==> src/rtl/fetch_bundle_queue.sv <==
// fetch_bundle_queue: circular queue of 4-wide fetch bundles between fetch and decode; define NOP_SLOT_SQUASH_EN to mark all-zero instruction slots invalid
module fetch_bundle_queue #(
  parameter int DEPTH = 2
) (
  input  logic                         clk,
  input  logic                         rst_n,
  input  logic                         flush,
  input  logic                         fetch_vld,
  input  logic [63:0]                  pc_in,
  input  logic [63:0]                  inst_in,
  input  logic [63:0]                  recv_pc_in,
  input  logic [3:0]                   pred_in,
  output logic                         fetch_rdy,
  input  logic                         dec_rdy,
  output logic                         dec_vld,
  output logic [63:0]                  pc_out,
  output logic [63:0]                  inst_out,
  output logic [63:0]                  recv_pc_out,
  output logic [3:0]                   pred_out,
  output logic [3:0]                   slot_vld,
  output logic [$clog2(DEPTH+1)-1:0]   count
);
  localparam int PW = $clog2(DEPTH);
  localparam int CW = $clog2(DEPTH+1);
  localparam logic [CW-1:0] FULL = CW'(DEPTH);
  logic [195:0]  mem [DEPTH];
  logic [PW-1:0] wr_ptr, rd_ptr;
  logic          push, pop;
  assign fetch_rdy = count != FULL;
  assign dec_vld   = count != '0;
  assign push      = fetch_vld & fetch_rdy & ~flush;
  assign pop       = dec_vld & dec_rdy & ~flush;
  assign {pc_out, inst_out, recv_pc_out, pred_out} = dec_vld ? mem[rd_ptr] : 196'd0;
`ifdef NOP_SLOT_SQUASH_EN
  for (genvar i = 0; i < 4; i++) begin : g_slot
    assign slot_vld[i] = dec_vld & (inst_out[16*i +: 16] != 16'h0000);
  end
`else
  assign slot_vld = {4{dec_vld}};
`endif
  // pointer and occupancy bookkeeping; flush empties the queue and beats any push/pop
  always_ff @(posedge clk or negedge rst_n) begin
    if (!rst_n) begin
      wr_ptr <= '0;
      rd_ptr <= '0;
      count  <= '0;
    end else if (flush) begin
      wr_ptr <= '0;
      rd_ptr <= '0;
      count  <= '0;
    end else begin
      if (push) wr_ptr <= wr_ptr + PW'(1);
      if (pop) rd_ptr <= rd_ptr + PW'(1);
      count <= count + CW'(push) - CW'(pop);
    end
  end
  // bundle storage; contents are never cleared, validity comes from count
  always_ff @(posedge clk) begin
    if (push) mem[wr_ptr] <= {pc_in, inst_in, recv_pc_in, pred_in};
  end
endmodule
==> config.mk <==
export PLATFORM = ihp-sg13g2
export DESIGN_NAME = fetch_bundle_queue
export DESIGN_NICKNAME = d
export VERILOG_FILES = /design/src/rtl/fetch_bundle_queue.sv
export SDC_FILE = /design/constraint.sdc
export NUM_CORES = 1
export LEC_CHECK = 0
export BUFFER_PORTS_ARGS = -buffer_cell sg13g2_buf_4
export CORE_ASPECT_RATIO = 0.9
export CORE_MARGIN = 24
export CORE_UTILIZATION = 60
export DETAILED_ROUTE_END_ITERATION = 10
export GPL_TIMING_DRIVEN = 0
export HOLD_SLACK_MARGIN = 0.08
export PLACE_DENSITY = 0.84
export SLEW_MARGIN = 20
export SYNTH_ARGS = -nofsm -noshare
export SYNTH_HDL_FRONTEND = slang
export SYNTH_SLANG_ARGS = --single-unit
export TNS_END_PERCENT = 50
==> constraint.sdc <==
create_clock -name clk -period 3.7 [get_ports clk]
set_clock_uncertainty 0.1 [all_clocks]
set_input_delay 0.37 -clock clk [delete_from_list [all_inputs] [get_ports clk]]
set_output_delay 0.37 -clock clk [all_outputs]
set_load 0.02 [all_outputs]
# Word level (Yosys, flattened, before mapping)
# Memories as Yosys holds them, arrays and structs flattened.
# Cells that the tools add are included.
dict set report word_totals {
  ram_bits 392
  rom_bits 0
  latch_bits 0
  output_inout_bits 204
  memories 1
  reg_bits 4
  wordCells 25
  in_bits 201
}
# memory words width rd rd_ports_with_merged_regs wr line
set memory_table {}
lappend memory_table {mem 2 196 1 0 1 26} ;# logic [195:0] mem [DEPTH];
dict set report op_classes {
  bitwise_logic 5
  reduce_logical 3
  add_sub_neg 4
  n_eq_ne 1
  mux 8
  n_mul 0
  magnitude_cmp 0
  shift 0
  div 0
}
# op count
set op_table {}
lappend op_table {{196-bit two-way mux} 1}
lappend op_table {{1-bit two-way mux} 6}
lappend op_table {{2-bit nonzero test} 3}
lappend op_table {{1-bit bitwise AND} 4}
lappend op_table {{1-bit adder (second input constant)} 2}
lappend op_table {{2-bit by 1-bit adder with 2-bit output} 1}
lappend op_table {{2-bit two-way mux} 1}
lappend op_table {{2-bit inequality test (second input constant)} 1}
lappend op_table {{2-bit by 1-bit subtractor with 2-bit output} 1}
lappend op_table {{1-bit inverter} 1}

# Longest topological paths before layout
dict set report logic_depth {
  ltp_word 6
  ltp_mapped 8
  depth_no_buf 4
}

# Worst setup path after synthesis
# OpenSTA, ideal clock, no wires.
dict set report synth_timing {
  path_type {reg-to-output}
  startpoint {register count[0]}
  endpoint {output port slot_vld[0]}
  arrival_ns 1.009
  path_stages_with_launch 8
  n_path_buf 5
  setup_slack_ns 2.221
  cell_sequence {dfrbpq_1 buf_4 nor2_1 buf_2 buf_2 buf_1 inv_1 buf_1}
}
dict set report synth_via {
  elab_chain_len 1
}
# item line
set synth_lines {}
lappend synth_lines {{start: declaration} 21} ;# output logic [$clog2(DEPTH+1)-1:0] count
lappend synth_lines {{start signal: assignment} 54} ;# count <= count + CW'(push) - CW'(pop);
lappend synth_lines {{2-bit nonzero test} 30} ;# assign dec_vld = count != '0;
lappend synth_lines {{end: declaration} 20} ;# output logic [3:0] slot_vld,
# No other way between the ends.

# Worst setup path after layout
dict set report layout_timing {
  startpoint {register count[0]}
  endpoint {output port pc_out[6]}
}
dict set report layout_via {
  elab_chain_len 2
}
# item line
set layout_lines {}
lappend layout_lines {{2-bit nonzero test} 30}
lappend layout_lines {{196-bit two-way mux} 33} ;# assign {pc_out, inst_out, recv_pc_out, pred_out} = dec_vld ? mem[rd_ptr] : 196'd0;
lappend layout_lines {{end: declaration} 16} ;# output logic [63:0] pc_out,
# No other way between the ends.

==> impl_metrics.csv <==
group,metric,value,unit
run_status,status,"complete, no violations",
global_route,grt.total_usage,12.56,%
die,taps,0,
sta,hold_viol,0,
synth,synth.distinct_cells,22,
sta,rsz0062_at_grt,"false",
finish,finalNonFillerCells,2485,
worst_setup_path,crit_top_cell,"buf_1",
clock_tree,cts_resized,0,
worst_setup_path,end_kind,"output pin",
global_route,grt.metal4_usage,0.5106,%
global_route,grt.busiest_layer,"Metal2",
synth,syn_area,33260,sq um
clock_tree,htree_levels,3,
detailed_routing,via_per_inst,5.505,
finish,fin_nets,2681,
synth,synth_ff_type,"dfrbpq_1",
power,p_leak,0.9864,uW
worst_setup_path,critPathTopFamily,"buffers and inverters",
place,routabilityCongestion,0.5836,
global_route,grt_pass1_wl,115500,microns
hold_path,hp-class,"input pin to flop",
die,dieArea,80360,sq um
die,die_x,296.2,microns
synth,netlist.area_leader.share,58.33,%
worst_setup_path,required,3.23,ns
clock_tree,cts.clk_slew.worst_paths,0.03,ns
worst_setup_path,cp_slowest_cell,"buf_1",
die,rows,58,
synth,synth_top_cells_by_area,"dfrbpq_1 (58%), mux2_1 (21%), a21oi_1 (5.5%)",
synth,synth_common_cells,"dfrbpq_1 (396), mux2_1 (393), a21oi_1 (200)",
detailed_routing,wl_per_cell,31.77,microns
sta,maxSlewViolCount,0,
global_route,grt_max_degree,9,
sta,drv_fanout,0,
clock_tree,holdBufCountCts,0,
sta,worst_pin_slew,0.4696,ns
clock_tree,clockBufferDepth,3,
global_route,grt_pass1_vias,14780,
clock_tree,cts_setup_buffers,0,
clock_tree,cts_root_buffer,"buf_8",
global_route,grt.metal3_usage,19.29,%
place,place_inst,2419,
finish,drive_above_1_share,20.97,%
global_route,antenna_found_initial,0,
die,start_util,61.13,%
detailed_routing,vias,13680,
clock_tree,clock-sinks,396,
worst_setup_path,path_cells,"buf_4 -> nor2_1 -> buf_2 -> buf_2 -> buf_1 -> buf_1 -> buf_1 -> a21oi_1 -> buf_4",
synth,syn_inst,1520,
sta,min_period,2.427,ns
die,dieHeight,271.4,microns
sta,fin_crit_sh,65.58,%
sta,slew_headroom,81.27,%
flow_run,maxCapViolations,0,
finish,diodes,0,
clock_tree,cts_buffers,59,
die,ios,405,
detailed_routing,drc,0,
synth,ys_ff_latch,396,
sta,clock.fmax,412.1,MHz
detailed_routing,detail_route.wirelength,78950,microns
worst_setup_path,cp-start-kind,"flop",
die,core_area,54410,sq um
finish,syn_to_final_growth,36.70,%
power,ir_drop,3.754,mV
finish,nFillCells,1856,
place,portBuffers,402,
detailed_routing,ant_nets,0,
global_route,globalRouteOverflowTotal,0,
clock_tree,cts_tree,"built",
sta,fin_setup_tns,0,ns
worst_setup_path,path_buf_inv,7,
synth,synth.avg_cell_area,21.88,sq um
detailed_routing,drt_iter0_markers,734,
worst_setup_path,cp_slowest_stage_delay,0.28,ns
clock_tree,clock_latency,0.33,ns
synth,yosys.area.top_type,"dfrbpq_1",
place,hpwl,63680,microns
synth,ys_seq_area_share,58.33,%
global_route,use_metal2,31.88,%
worst_setup_path,worstPathMaxFanout,8,
worst_setup_path,cp.arrival,1.96,ns
sta,setup_viol,0,
synth,synth_most_common_cell,"dfrbpq_1",
synth,yosys_warnings,1,
worst_setup_path,critPathKind,"flop to output pin",
power,power_density,287.2,nW/um^2
detailed_routing,drt_first_pass_iters,5,
cells by family after synthesis:
| family | count (synthesis) | synth area share (%) |
|---|---|---|
| AOI/OAI and AO/OA | 203 | 5.549 |
| muxes | 393 | 21.44 |
| xor gates and xnor gates | 1 | 0.04365 |
| DFF | 396 | 58.33 |
| buffers and inverters | 122 | 4.599 |
| and+or+nand+nor | 404 | 10.01 |
| other | 1 | 0.02182 |
worst reg2reg max path, stage delays in order (launching register included):
cell and delay, ns:
dfrbpq_1 0.20, buf_8 0.09, nor2b_2 0.15, inv_4 0.05
nand4_1 0.06, buf_4 0.14, buf_8 0.10, buf_1 0.36
buf_8 0.19, buf_1 0.25, mux2_1 0.23
cells in the final DEF, fill, tap and decap left out, drive strengths merged:
cell type	netlist	layout
buf	118	691
dfrbpq	396	396
mux2	393	393
tiehi	1	392
a21oi	200	200
nand2b	198	198
nand2	196	196
inv	4	5
nor2	3	3
nand3b	2	2
o21ai	2	2
nor2b	1	1
and2	1	1
nand3	1	1
a21o	1	1
nor4	1	1
nand4	1	1
xor2	1	1
sequential cells by signal (all words and copies together) (netlist names):
signal / cells
wr_ptr: 1
mem: 392
count: 2
rd_ptr: 1
report_power, final:
part,internal (uW),switching [uW]
clock network,2360,1230
registers,7100,364
logic,1120,879
layout make-up:
class / instances / area (sq um) / share of cell area (%)
Buffer: 118 / 1502 / 3.305
Clock buffer: 65 / 2752 / 6.054
Clock inverter: 1 / 10.89 / 0.02395
Inverter: 4 / 27.22 / 0.05987
Multi-Input combinational cell: 1001 / 12320 / 27.10
Sequential cell: 396 / 19400 / 42.67
Tie cell: 392 / 2845 / 6.258
Timing Repair Buffer: 508 / 6604 / 14.53
routing by layer:
layer | routed length (microns) | vias to the layer above
Metal4 | 2950 | 6
Metal5 | 58 | -
Metal2 | 42610 | 6338
Metal1 | - | 7044
Metal3 | 33330 | 292
path summary, 6_finish.rpt:
path / slack (ns) / cells after the start / to / start
max reg2reg: 1.67 / 10 / mem[1][86]$_DFFE_PP_ / count[1]$_DFF_PN0_
min reg2reg: 0.21 / 1 / mem[1][156]$_DFFE_PP_ / mem[1][156]$_DFFE_PP_
min in group asynchronous: 0.14 / 1 / wr_ptr$_DFFE_PN0P_ / rst_n
max: 1.27 / 9 / pc_out[6] / count[0]$_DFF_PN0_
min: 0.13 / 2 / mem[0][47]$_DFFE_PP_ / recv_pc_in[43]
max in group asynchronous: 3.34 / 1 / count[1]$_DFF_PN0_ / rst_n
per-stage QoR:
| step | worst slack (ns) | instance area, sq um | utilization [%] | hold WS (ns) | power, uW |
|---|---|---|---|---|---|
| floorplan | 2.221 | 36090 | - | 0.1992 | 8592 |
| global placement | 1.949 | 41930 | 77.07 | 0.2081 | 9316 |
| detailed placement | 1.515 | 42700 | 78.48 | 0.2098 | 9468 |
| CTS | 1.246 | 45460 | 83.56 | 0.09277 | 13070 |
| global route | 1.097 | 45460 | 83.56 | 0.08329 | 13440 |
| finish | 1.273 | 45460 | 83.56 | 0.1291 | 13060 |
No activity file was read; power rests on OpenSTA's default activity.
